===== config.mk =====
export PLATFORM = ihp-sg13g2
export DESIGN_NAME = regfile_param
export DESIGN_NICKNAME = d
export VERILOG_FILES = /design/src/rtl/regfile_param.sv
export SDC_FILE = /design/constraint.sdc
export NUM_CORES = 1
export LEC_CHECK = 0
export BUFFER_PORTS_ARGS = -buffer_cell sg13g2_buf_2
export CELL_PAD_IN_SITES_DETAIL_PLACEMENT = 0
export CELL_PAD_IN_SITES_GLOBAL_PLACEMENT = 2
export CORE_MARGIN = 20
export CORE_UTILIZATION = 47
export CTS_CLUSTER_DIAMETER = 30
export DETAILED_ROUTE_END_ITERATION = 16
export PLACE_DENSITY_LB_ADDON = 0.1
export SLEW_MARGIN = 10
export SYNTH_ARGS = -nofsm -noshare
export SYNTH_HDL_FRONTEND = slang
export SYNTH_SLANG_ARGS = --single-unit

===== constraint.sdc =====
create_clock -name clk -period 1.79 [get_ports clk]
set_clock_uncertainty 0.05 [all_clocks]
set_input_delay 0.179 -clock clk [delete_from_list [all_inputs] [get_ports clk]]
set_output_delay 0.179 -clock clk [all_outputs]
set_load 0.01 [all_outputs]

===== src/rtl/regfile_param.sv =====
// ============================================================================
// regfile_param : 2R/1W byte-enabled register file with write bypass,
//                 optional zero register and sequential bulk-clear engine.
// Revision      : 1.0
// ============================================================================
`default_nettype none

module regfile_param #(
    parameter int DATA_W   = 32,
    parameter int ADDR_W   = 4,
    parameter int ZERO_REG = 1
) (
    input  logic                clk,
    input  logic                rst_n,
    input  logic                reg_write,
    input  logic [ADDR_W-1:0]   dir_WR,
    input  logic [DATA_W-1:0]   data_in,
    input  logic [DATA_W/8-1:0] wr_be,
    input  logic                rd_en,
    input  logic [ADDR_W-1:0]   dirA,
    input  logic [ADDR_W-1:0]   dirB,
    output logic [DATA_W-1:0]   datA,
    output logic [DATA_W-1:0]   datB,
    output logic                rd_valid,
    input  logic                clr_req,
    output logic                busy
);

    localparam int          c_DEPTH = 1 << ADDR_W;
    localparam int          c_NB    = DATA_W / 8;
    localparam logic [ADDR_W-1:0] c_LAST = ADDR_W'(c_DEPTH - 1);

    localparam logic [0:0]  S_IDLE  = 1'b0;
    localparam logic [0:0]  S_CLEAR = 1'b1;

    logic [DATA_W-1:0] r_regs [c_DEPTH];
    logic [0:0]        r_state;
    logic [0:0]        w_state_nxt;
    logic [ADDR_W-1:0] r_cnt;
    logic              w_clr_step;
    logic              w_wr_acc;
    logic              w_wr_en;
    logic              w_rd_acc;
    logic [DATA_W-1:0] w_effA;
    logic [DATA_W-1:0] w_effB;

    // ---------------- clear FSM ----------------
    always_ff @(posedge clk or negedge rst_n) begin
        if (!rst_n) begin
            r_state <= S_IDLE;
        end else begin
            r_state <= w_state_nxt;
        end
    end

    always_comb begin
        w_state_nxt = r_state;
        case (r_state)
            S_IDLE:  if (clr_req)          w_state_nxt = S_CLEAR;
            S_CLEAR: if (r_cnt == c_LAST)  w_state_nxt = S_IDLE;
            default:                       w_state_nxt = S_IDLE;
        endcase
    end

    always_comb begin
        busy       = 1'b0;
        w_clr_step = 1'b0;
        if (r_state == S_CLEAR) begin
            busy       = 1'b1;
            w_clr_step = 1'b1;
        end
    end

    always_ff @(posedge clk or negedge rst_n) begin
        if (!rst_n) begin
            r_cnt <= '0;
        end else if (w_clr_step) begin
            r_cnt <= r_cnt + 1'b1;
        end else if (clr_req) begin
            r_cnt <= '0;
        end
    end

    // ---------------- access qualification ----------------
    assign w_wr_acc = reg_write && !busy;
    assign w_rd_acc = rd_en && !busy;
    assign w_wr_en  = w_wr_acc && !((ZERO_REG != 0) && (dir_WR == '0));

    // Effective read value: stored word overlaid with same-edge enabled bytes
    always_comb begin
        w_effA = r_regs[dirA];
        w_effB = r_regs[dirB];
        for (int b = 0; b < c_NB; b++) begin
            if (w_wr_acc && wr_be[b]) begin
                if (dirA == dir_WR) w_effA[8*b +: 8] = data_in[8*b +: 8];
                if (dirB == dir_WR) w_effB[8*b +: 8] = data_in[8*b +: 8];
            end
        end
        if ((ZERO_REG != 0) && (dirA == '0)) w_effA = '0;
        if ((ZERO_REG != 0) && (dirB == '0)) w_effB = '0;
    end

    // ---------------- storage ----------------
    always_ff @(posedge clk or negedge rst_n) begin
        if (!rst_n) begin
            for (int i = 0; i < c_DEPTH; i++) r_regs[i] <= '0;
        end else if (w_clr_step) begin
            r_regs[r_cnt] <= '0;
        end else if (w_wr_en) begin
            for (int b = 0; b < c_NB; b++) begin
                if (wr_be[b]) r_regs[dir_WR][8*b +: 8] <= data_in[8*b +: 8];
            end
        end
    end

    always_ff @(posedge clk or negedge rst_n) begin
        if (!rst_n) begin
            datA     <= '0;
            datB     <= '0;
            rd_valid <= 1'b0;
        end else begin
            rd_valid <= w_rd_acc;
            if (w_rd_acc) begin
                datA <= w_effA;
                datB <= w_effB;
            end
        end
    end

endmodule

`default_nettype wire


-- After elaboration in Yosys (flattened, before gate mapping)
Index checks and enable logic that the tools add are counted.
Widths: inputs -> output; s select.
- bits in read-only memories: 0
- memories kept: 0
- output and inout bits: 66
- latch bits: 0
- RAM bits: 0
- flip-flop bits (word level): 582
- shift operators: 0
- $mul: 0
- bitwise logic cells: 7
- order comparisons: 6
- reduce and logical (&&, ||, !) cells: 16
- equality and inequality tests: 3
- div/mod/pow operators: 0
- muxes and demuxes: 56
- add/subtract/negate cells: 1
- operators by type and width (operator ; count):
    $mux 512 ; 12
    $bwmux 512 ; 4
    $demux 32 s4 ; 5
    $and 512x512->512 ; 1
    $not 512->512 ; 1
    $bmux 32 s4 ; 2
    $mux 32 ; 8
    $mux 8 ; 17
    $mux 24 ; 1
    $ge 5x5->1 const B ; 4
    $not 4->5 ; 4
    $mux 16 ; 1
    $logic_not 4->1 ; 3
    $lt 5x1->1 const B ; 2
    $logic_and 1x1->1 ; 9
    $eq 4x4->1 ; 2
    $mux 4 ; 2
    $add 4x1->4 const B ; 1
    $eq 4x4->1 const B ; 1
    $reduce_bool 2->1 ; 2
    $mux 1 ; 3
    $logic_not 1->1 ; 2
    $pmux 1 s2 ; 1
    $not 1->1 ; 1

-- Logic depth before layout (Yosys ltp)
Gate-level depths: netlist of run 1.
- depth in word-level cells: 21
- depth in mapped cells: 10

-- Worst setup path after synthesis of run 1
Ideal clock, no wire load.
- path kind: input-to-reg
- from: in dirA[0]
- to: reg datA[25]
- cell stages on the path: 7
- arrival: 1.110 ns
- setup slack: 0.511 ns
- cell sequence: buf_2 > buf_2 > buf_2 > mux4_1 > a22oi_1 > nand3_1 > a21o_1
- word-level cells in the longest chain between the ends: 7
- ends and longest elaborated chain (element ; RTL line ; text):
    start: declaration ; 20 ; input logic [ADDR_W-1:0] dirA,
    $not 4->5 (not written as such) ; 91 ; w_effA = r_regs[dirA];
    $bmux 32 s4 ; 91 ;
    $mux 32 (not written as such) (2 in a row) ; 91 ;
    $mux 8 ; 95 ; if (dirA == dir_WR) w_effA[8*b +: 8] = data_in[8*b +: 8];
    $mux 8 ; 94 ; if (w_wr_acc && wr_be[b]) begin
    $mux 32 * ; 99 ; if ((ZERO_REG != 0) && (dirA == '0)) w_effA = '0;
    end signal: assignment ; 124 ; datA <= w_effA;
    end: declaration ; 22 ; output logic [DATA_W-1:0] datA,
Mark *: on every way between the ends. The rest lies on a longest branch, timed or not. The select of a mux whose other input is x is not followed.
A chain may end at the register's enable or synchronous reset.

-- Worst setup path after layout of run 1
- from: reg r_state
- to: reg r_regs[40] (netlist name)
- word-level cells in the longest chain between the ends: 5
- ends and longest elaborated chain (element ; RTL line ; text):
    start: declaration ; 37 ; logic [0:0] r_state;
    start signal: assignment ; 52 ; r_state <= w_state_nxt;
    $mux 1 * ; 68 ; if (r_state == S_CLEAR) begin
    $logic_not 1->1 ; 85 ; assign w_wr_acc = reg_write && !busy;
    $logic_and 1x1->1 ; 85 ;
    $logic_and 1x1->1 ; 87 ; assign w_wr_en = w_wr_acc && !((ZERO_REG != 0) && (dir_WR == '0));
    $reduce_bool 2->1 (no line) ; n/a ;
    end signal: indexed assignment ; 111 ; if (wr_be[b]) r_regs[dir_WR][8*b +: 8] <= data_in[8*b +: 8];
    end: declaration ; 36 ; logic [DATA_W-1:0] r_regs [c_DEPTH];
Mark *: on every way between the ends. The rest lies on a longest branch, timed or not.

==> results of run 1 <==
## cell type report
class,instances,area (sq um)
Sequential cell,582,28510
Inverter,16,88.91
Timing Repair Buffer,728,7027
Clock inverter,89,593.3
Clock buffer,276,11710
Multi-Input combinational cell,2073,24940
Fill cell,5820,46830
## synth_stat cells, drive strengths merged
cell type / n
a221oi: 7
dfrbpq: 582
nand2b: 23
a22oi: 218
mux2: 206
a21oi: 20
o21ai: 606
mux4: 152
and2: 42
inv: 16
nor3: 19
nand3b: 4
or2: 6
a21o: 5
nor2b: 41
nor4: 11
nand3: 20
buf: 376
xnor2: 4
and3: 38
nand2: 597
nor2: 35
xor2: 7
and4: 10
nand4: 2
## cells by family (layout without fill, tap and decap cells)
kind of cell / Yosys count / count (layout) / synth area share (%)
mux: 358 / 358 / 16.71
simple gates: 848 / 848 / 12.29
buf+inv: 392 / 1109 / 6.298
flops: 582 / 582 / 50.01
xor+xnor: 11 / 11 / 0.2800
compound gates: 856 / 856 / 14.41
## metrics by stage
stage          hold WS, ns  setup slack (ns)  instances  total power [mW]
2_1_floorplan       0.2100            0.5112       3047             25.64
3_3_place_gp        0.2257          0.008581       3364             28.19
3_5_place_dp        0.2285         -0.005527       3364             28.36
4_1_cts            0.01199           0.05266       3758             56.32
5_1_grt            0.02776          -0.01806       3764             57.82
6_report           0.06781           0.04573       3764             56.51
## cell usage in the layout, fill, tap and decap left out, types with 6 or more instances in the layout
cell and count:
nor2b_1 40, mux2_1 206, and2_1 42, dfrbpq_1 582, nand2b_1 23, a221oi_1 7, inv_4 6, buf_8 83
a22oi_1 218, buf_16 241, inv_1 56, nand3_1 20, buf_4 17, and3_1 38, a21oi_1 19, or2_1 6
buf_2 292, dlygate4sd3_1 29, inv_2 43, and4_1 10, mux4_1 152, nor4_2 10, buf_1 342, nand2_1 597
nor3_2 14, xor2_1 7, nor2_2 11, nor2_1 24, o21ai_1 606
## critical path, stage by stage, from the launching register on
cell	delay, ns
dfrbpq_1	0.19
buf_2	0.14
buf_1	0.19
nand3b_1	0.23
nor2_1	0.33
o21ai_1	0.17
buf_2	0.19
nand2_1	0.07
o21ai_1	0.05
## registers in the layout (all words and copies together), names as in the netlist
| name | count |
|---|---|
| rd_valid | 1 |
| datA | 32 |
| r_cnt | 4 |
| r_regs | 512 |
| r_state | 1 |
| datB | 32 |
## path summary, 6_finish.rpt
path	end	startpoint	cells after the start
max	r_regs[40]	r_state	8
min	r_regs[419]	data_in[3]	3
max reg2reg	r_regs[40]	r_state	8
min reg2reg	r_regs[508]	r_regs[508]	1
max in group asynchronous	datB[24]	rst_n	4
min in group asynchronous	r_regs[87]	rst_n	2
## power groups by stage
stage / sequential, mW / clock, mW / combinational (mW)
after floorplan: 21.5 / 0 / 4.12
after global placement: 21.8 / 0 / 6.43
after detailed placement: 21.8 / 0 / 6.53
after CTS: 21.7 / 28.0 / 6.63
after global routing: 21.9 / 28.7 / 7.23
final: 21.8 / 28.0 / 6.75
## timing repair
item                       4_1_cts  5_1_grt
hold buffers                    29        0
pin swaps                        0        7
setup endpoints to repair        2       63
setup buffers                    0        6
hold endpoints to repair        81        0
gates resized for setup          1        7
## metal layers
layer / vias to the layer above / GRT usage [%] / wire [microns]
Metal5: - / 0.1904 / 788
Metal4: 35 / 0.8107 / 8741
Metal3: 1124 / 23.40 / 76700
Metal2: 13563 / 32.98 / 81320
Metal1: 12826 / - / -
==> impl_metrics.csv, run 1 <==
group,metric,value,unit
outcome,status,"complete, but fails checks",
outcome,failed_checks,"fanout limit",
sta,maxSlewHeadroom,82.61,%
power,power_frac_clock,49.5,%
global_route,grt_max_degree,17,
clock_tree,clock_path_buffers,4,
finish,diodes,0,
power,p_int,44.45,mW
worst_setup_path,r2r_slack,0.05,ns
routing,drc,0,
worst_setup_path,crit_type,"flop to flop",
sta,rsz0062_at_grt,"yes",
sta,setup_violations,0,
global_route,grtUsageTotal,14.11,%
clock_tree,numCtsBuffers,224,
clock_tree,path_clk_slew,0.02,ns
synth,ys_warn_count,1,
placement,dpl-instance-area,0.05998,sq mm
finish,final_util,60.88,%
placement,place.gp.congestion,0.5287,
finish,area_delta_synth_final,27.80,%
sta,drv_fanout,1,
routing,num_vias,27548,
worst_setup_path,worst_ep_arrival_time,1.97,ns
synth,yosys.area.top_type,"dfrbpq_1",
power,vdd_ir_drop_max,0.02811,V
sta,fin_setup_tns,0,ns
finish,fin_area,0.07288,sq mm
sta,drv_slew,0,
power,leakage,3583,nW
synth,syn-cell-area,0.05702,sq mm
power,p_seq_share,38.5,%
routing,wl,167.6,mm
power,pwr-share-comb,12.0,%
routing,routedWlPerCell,44.52,microns
die,num_tap_cells,0,
clock_tree,cts_num_sinks,582,
sta,worst_slew_pin_slew,0.4361,ns
die,rows,91,
finish,finalNetCount,3678,
synth,synth_seq_cells,582,
routing,drt_iter0_drc,1991,
worst_setup_path,cp_max_fo,8,
synth,synth_cell_type_count,35,
power,switching_power,12.06,mW
placement,place.detailed.hpwl,121.4,mm
clock_tree,clk_latency,0.41,ns
synth,syn_nets,3100,
synth,avgSynthCellArea,18.71,sq um
sta,fin_crit_sh,97.45,%
worst_setup_path,end_kind,"flop",
synth,synth.area.top_cells,"dfrbpq_1 (50%), mux4_1 (10%), o21ai_1 (9.6%)",
clock_tree,h-tree-depth,5,
placement,port_buffers,118,
die,die_w,388.3,microns
worst_hold_path,hold_class,"input pin to flop",
global_route,grt_pass1_wl,236.7,mm
die,die-area,0.1508,sq mm
finish,drive_gt1_share,19.10,%
synth,yosysTopAreaCellShare,50.01,%
sta,final_hold_viol_count,0,
die,start_util,47.64,%
worst_setup_path,required,2.02,ns
routing,drtAntennaViolNets,0,
synth,ys_seq_area_share,50.01,%
global_route,antenna_found_initial,1,
power,cellPowerDensity,775.4,mW/mm^2
power,swShare,21.34,%
sta,finalCriticalPeriod,1.744,ns
worst_setup_path,cp-start-kind,"flop",
global_route,grt_pass1_vias,27731,
routing,vias_per_cell,7.319,
routing,dr.pass1.iters,5,
synth,netlist_instances,3047,
die,die_h,388.3,microns
clock_tree,cts_tree,"done",
flow_run,cap_violations,0,
die,ioPinCount,119,
clock_tree,root_buffer,"buf_16",
sta,fmax,573.3,MHz
global_route,grt_overflow,0,
die,core-area,0.1197,sq mm
No activity file was read; power rests on OpenSTA's default activity.
==> run 2, diff against run 1 <==
==> constraint.sdc (replaced) <==
create_clock -name clk -period 1.79 [get_ports clk]
set_clock_uncertainty 0.05 [all_clocks]
set_input_delay 0.0895 -clock clk [delete_from_list [all_inputs] [get_ports clk]]
set_output_delay 0.0895 -clock clk [all_outputs]
set_load 0.01 [all_outputs]
==> run 2 against run 1 <==
The run still ends with fanout limit unresolved. Non-clock buffer count shrank 19. Total power shrank 0.48%. Register-to-register slack lost 0.02 ns. Combinational power shrank 2%. Final area shrank 0.56%. Critical endpoint is now r_regs[17]. Largest power group unchanged.
==> impl_metrics.csv, run 2 (synthesis gave the netlist of run 1 again) <==
group,metric,value,unit
finish,diodes,0,
clock_tree,path_clk_slew,0.02,ns
routing,wl,166.3,mm
clock_tree,root_buffer,"buf_16",
power,vdd_ir_drop_max,0.02094,V
flow_run,cap_violations,0,
die,core-area,0.1197,sq mm
worst_setup_path,crit_type,"flop to flop",
worst_setup_path,end_kind,"flop",
global_route,grtUsageTotal,14.07,%
routing,routedWlPerCell,44.32,microns
placement,dpl_worst_slack,-0.03125,ns
worst_setup_path,crit_path_start,"r_state",
finish,fin_cells,3753,
global_route,grt_pass1_vias,27817,
power,power,56.24,mW
sta,worst_slack,0.02483,ns
routing,vias_per_cell,7.284,
global_route,busiest_layer,"Metal2",
sta,drv_slew,0,
sta,finalCriticalPeriod,1.765,ns
placement,dpl-instance-area,0.05961,sq mm
worst_setup_path,cp_max_fo,8,
finish,finalNetCount,3662,
finish,drive_gt1_share,18.25,%
worst_hold_path,hold_class,"input pin to flop",
worst_setup_path,r2r_cells,7,
finish,area_delta_synth_final,27.09,%
sta,fin_setup_tns,0,ns
global_route,use_metal2,32.84,%
worst_setup_path,cpPeakStageDelay,0.31,ns
finish,fillers,5853,
finish,final_cell_mix,"o21ai_1 (606), nand2_1 (593), dfrbpq_1 (582)",
finish,largest_reg_flops,512,
die,start_util,47.64,%
global_route,antenna_found_initial,0,
worst_setup_path,cp-start-kind,"flop",
outcome,status,"complete, but fails checks",
clock_tree,clk_latency,0.41,ns
die,num_tap_cells,0,
clock_tree,h-tree-depth,5,
power,cellPowerDensity,776.1,mW/mm^2
sta,drv_fanout,1,
placement,port_buffers,118,
finish,reg.largest.list,"r_regs x512, datA x32, datB x32",
die,rows,91,
placement,place.gp.congestion,0.5127,
global_route,grt_util_metal4,0.4903,%
finish,final_common_cell,"o21ai_1",
sta,setup_violations,0,
sta,maxSlewHeadroom,74.31,%
global_route,grt_pass1_wl,236.0,mm
routing,drt_iter0_drc,1904,
outcome,failed_checks,"fanout limit",
sta,hold_ws,0.1135,ns
global_route,grt_overflow,0,
sta,final_hold_viol_count,0,
routing,drc,0,
sta,fmax,566.5,MHz
worst_setup_path,reg2reg_from,"r_state",
worst_setup_path,required,2.00,ns
die,die_w,388.3,microns
clock_tree,numCtsBuffers,227,
clock_tree,clock_path_buffers,4,
finish,regMostFlops,"r_regs",
sta,rsz0062_at_grt,"yes",
finish,final_util,60.54,%
finish,fin_area,0.07247,sq mm
die,die_h,388.3,microns
worst_setup_path,worst_ep_arrival_time,1.98,ns
global_route,grt_max_degree,17,
placement,place.detailed.hpwl,120.8,mm
sta,fin_crit_sh,98.61,%
sta,worst_slew_pin_slew,0.6441,ns
placement,dpl.cell_count,3347,
routing,drtAntennaViolNets,0,
worst_setup_path,cp_slowest_cell,"nand2_1",
worst_setup_path,r2r_slack,0.02,ns
worst_setup_path,path_cells,"buf_1, or2_1, nand3_1, nor2_1, buf_2, nand2_1, o21ai_1",
routing,dr.pass1.iters,5,
clock_tree,cts_tree,"done",
clock_tree,cts_num_sinks,582,
routing,num_vias,27337,
worst_setup_path,endpoint,"r_regs[17]",
die,die-area,0.1508,sq mm
die,ioPinCount,119,
worst_setup_path,r2r_end,"r_regs[17]",
power,leakage,3597,nW
global_route,use_metal3,23.70,%
[run 2: cell count changes in the layout (fill, tap and decap cells not counted), moves of 2 or more]
cell / change
buf_1: +10
buf_2: -23
buf_4: +7
buf_8: -25
dlygate4sd3_1: +4
inv_1: +10
inv_4: +4
nand2_1: -4
nand2_2: +4
nor2_1: +2
nor2_2: -2
[run 2: timing repair]
action	4_1_cts	5_1_grt
gates resized for setup	0	7
hold buffers	33	0
hold endpoints to repair	161	0
setup endpoints to repair	0	67
setup buffers	0	0
[run 2: final cells by class]
type                       count  area [sq um]  share of cell area, %
inverter                      16         88.91                 0.1227
multi-input combinational   2073         24940                  34.42
sequential                   582         28510                  39.34
clock buffer                 269         11590                  16.00
timing repair buffer         709          6635                  9.156
clock inverter               104         698.5                 0.9639
[run 2: worst max-delay path, delay by kind of cell, from the launching register on]
kind,cells,cell delay (ns)
AOI/OAI and AO/OA,1,0.18
buffers and inverters,2,0.32
DFF,1,0.20
and+or+nand+nor,4,0.87
[run 2: metal layers]
layer   share of wire [%]  wire length [microns]
Metal4                4.3                   7203
Metal2                 49                  80820
Metal5               0.38                    636
Metal3                 47                  77670
[run 2: worst min-delay path by stage]
| stage | from | end | slack (ns) | cells after the start |
|---|---|---|---|---|
| floorplan | clr_req | r_cnt[1] | 0.12 | 1 |
| CTS | dirA[3] | datA[24] | 0.02 | 4 |
| finish | dirA[3] | datA[24] | 0.11 | 4 |
| global placement | clr_req | r_cnt[3] | 0.22 | 2 |
| detailed placement | r_regs[481] | r_regs[481] | 0.23 | 1 |
| global route | dirA[3] | datA[24] | 0.03 | 4 |
[run 2: power breakdown]
part / switching, mW / internal, mW
registers: 1.06 / 20.7
logic: 3.97 / 2.66
clock network: 6.98 / 20.9
==> run 3, diff against run 2 <==
CORE_ASPECT_RATIO = 1.2   (was default)
==> run 3 against run 2 <==
The run still ends with fanout limit unresolved. Setup slack better by 0.010 ns. Sequential share of layout area is 0.80 points higher. Combinational power is 0.8% lower. Register-to-register slack hardly changed. First-iteration DRC count is 6.9% lower. Flip-flop and latch count stayed put. Hold slack better by 0.016 ns. Die area hardly changed. Non-clock buffer count is 5 lower. Critical path type unchanged.
==> impl_metrics.csv, run 3 (synthesis gave the netlist of run 1 again) <==
group,metric,value,unit
outcome,status,"complete, but fails checks",
outcome,failed_checks,"fanout limit",
worst_setup_path,cp_slowest_cell,"nor3_2",
finish,regMostFlops,"r_regs",
die,start_util,47.47,%
routing,drtAntennaViolNets,0,
worst_setup_path,cp_top_family,"simple AND/OR/NAND/NOR gates",
die,ioPinCount,119,
power,cellPowerDensity,753.5,mW/mm^2
sta,worst_slew_pin_slew,0.5355,ns
clock_tree,numCtsBuffers,208,
global_route,grt_pass1_wl,233.6,mm
sta,fmax,569.9,MHz
worst_setup_path,endpoint,"r_regs[268]",
worst_setup_path,cpPeakStageDelay,0.32,ns
finish,diodes,0,
worst_setup_path,r2r_end,"r_regs[268]",
finish,final_util,59.13,%
finish,final_cell_mix,"o21ai_1 (606), nand2_1 (597), dfrbpq_1 (582)",
clock_tree,cts_num_sinks,582,
finish,finalNetCount,3638,
sta,drv_slew,0,
power,vdd_ir_drop_max,0.02322,V
worst_setup_path,end_kind,"flop",
worst_setup_path,cp-start-kind,"flop",
placement,port_buffers,118,
global_route,grt_max_degree,17,
power,pwr-share-comb,12.3,%
worst_hold_path,hold_class,"input pin to flop",
power,p_int,42.11,mW
clock_tree,path_clk_slew,0.02,ns
global_route,antenna_found_initial,0,
flow_run,cap_violations,0,
sta,rsz0062_at_grt,"no",
power,swShare,21.31,%
global_route,grt_pass1_vias,27255,
routing,drt_iter0_drc,1773,
sta,hold_ws,0.1293,ns
sta,fin_crit_sh,98.03,%
die,die_h,421.6,microns
die,die-area,0.1509,sq mm
sta,maxSlewHeadroom,78.64,%
die,rows,100,
worst_setup_path,critPathBufInv,2,
finish,largest_reg_flops,512,
power,leakage,3658,nW
worst_setup_path,reg2reg_from,"r_state",
clock_tree,clk_latency,0.42,ns
routing,routedWlPerCell,44.62,microns
routing,drc,0,
finish,reg.largest.list,"r_regs x512, datA x32, datB x32",
power,p_seq_share,40.6,%
finish,final_common_cell,"o21ai_1",
global_route,grt_overflow,0,
power,power_frac_clock,47.1,%
finish,area_delta_synth_final,24.55,%
routing,num_vias,27280,
routing,vias_per_cell,7.371,
die,core-area,0.1201,sq mm
worst_setup_path,path_cells,"buf_1, nand2b_2, nor3_2, a21oi_1, buf_1, nand2_1, o21ai_1",
worst_setup_path,cp_max_fo,8,
clock_tree,root_buffer,"buf_16",
placement,place.detailed.hpwl,122.0,mm
worst_setup_path,crit_top_cell,"buf_1",
die,num_tap_cells,0,
clock_tree,clock_path_buffers,4,
power,power,53.52,mW
sta,finalCriticalPeriod,1.755,ns
clock_tree,h-tree-depth,5,
placement,dpl-instance-area,0.05937,sq mm
worst_setup_path,required,2.01,ns
worst_setup_path,worst_ep_arrival_time,1.97,ns
worst_setup_path,worst-path-stages,7,
placement,place.gp.congestion,0.5184,
sta,final_hold_viol_count,0,
power,switching_power,11.40,mW
worst_setup_path,crit_path_start,"r_state",
sta,setup_violations,0,
global_route,grtUsageTotal,13.91,%
finish,fin_area,0.07102,sq mm
routing,dr.pass1.iters,5,
routing,wl,165.1,mm
worst_setup_path,crit_type,"flop to flop",
worst_setup_path,r2r_cells,7,
die,die_w,358.0,microns
clock_tree,cts_tree,"done",
sta,drv_fanout,1,
finish,drive_gt1_share,17.43,%
worst_setup_path,r2r_slack,0.04,ns
worst_hold_path,whs_path_depth,5,
run 3: cell count changes in the layout (fill, tap and decap cells not counted), moves of 2 or more:
cell     before  now
buf_16      242  215
buf_4        24   22
buf_8        58   55
inv_1        66   55
inv_2        44   39
inv_4        10    4
nand2_1     593  597
nand2_2       4    0
nor2_1       26   22
nor2_2        9   13
run 3: per-stage QoR:
stage	cells	setup WS (ns)	setup TNS (ns)
final	3701	0.03521	0
after global routing	3701	0.007244	0
after CTS	3695	-0.01650	-0.05168
after detailed placement	3334	-0.1321	-1.005
after global placement	3334	-0.07814	-0.5736
after floorplan	3047	0.5543	0
run 3: power by group through the flow:
stage	Sequential (mW)	Combinational (mW)	Clock, mW
floorplan	21.5	4.12	0
global placement	21.7	6.28	0
detailed placement	21.8	6.36	0
CTS	21.7	6.46	25.2
global route	21.9	7.06	25.9
finish	21.7	6.58	25.2
run 3: worst min path at each step:
stage	slack, ns	from	end
3_3_place_gp	0.23	r_regs[484]	r_regs[484]
6_report	0.13	wr_be[2]	r_regs[20]
4_1_cts	0.06	wr_be[2]	r_regs[20]
2_1_floorplan	0.12	clr_req	r_cnt[1]
5_1_grt	0.04	wr_be[3]	r_regs[24]
3_5_place_dp	0.23	r_regs[497]	r_regs[497]
run 3: layout make-up:
type / instances / area, sq um
flip-flops and latches: 582 / 28510
inverters: 16 / 88.91
multi-input cells: 2073 / 24960
clock buffers: 244 / 10440
repair buffers: 704 / 6492
clock inverters: 82 / 537.1
fillers: 6064 / 49090
run 3: per-layer routing:
metal / routed length, microns / track usage (%)
Metal2: 82340 / 33.90
Metal3: 72640 / 22.03
Metal4: 9805 / 0.8765
Metal5: 344 / 0.009074
run 3: worst min-delay path, delay by kind of cell:
| kind | cells | cell delay [ns] |
|---|---|---|
| AND/OR/NAND/NOR | 1 | 0.06 |
| AO/OA/AOI/OAI | 2 | 0.14 |
| buffers and inverters | 2 | 0.25 |
run 3: what timing repair did:
item / CTS / global route
pin swaps: 1 / 4
setup buffers: 1 / 6
gates cloned: 0 / 0
hold buffers: 34 / 0
hold endpoints to repair: 123 / 0
endpoints found under the setup margin: 11 / 225
gates resized for setup: 1 / 13
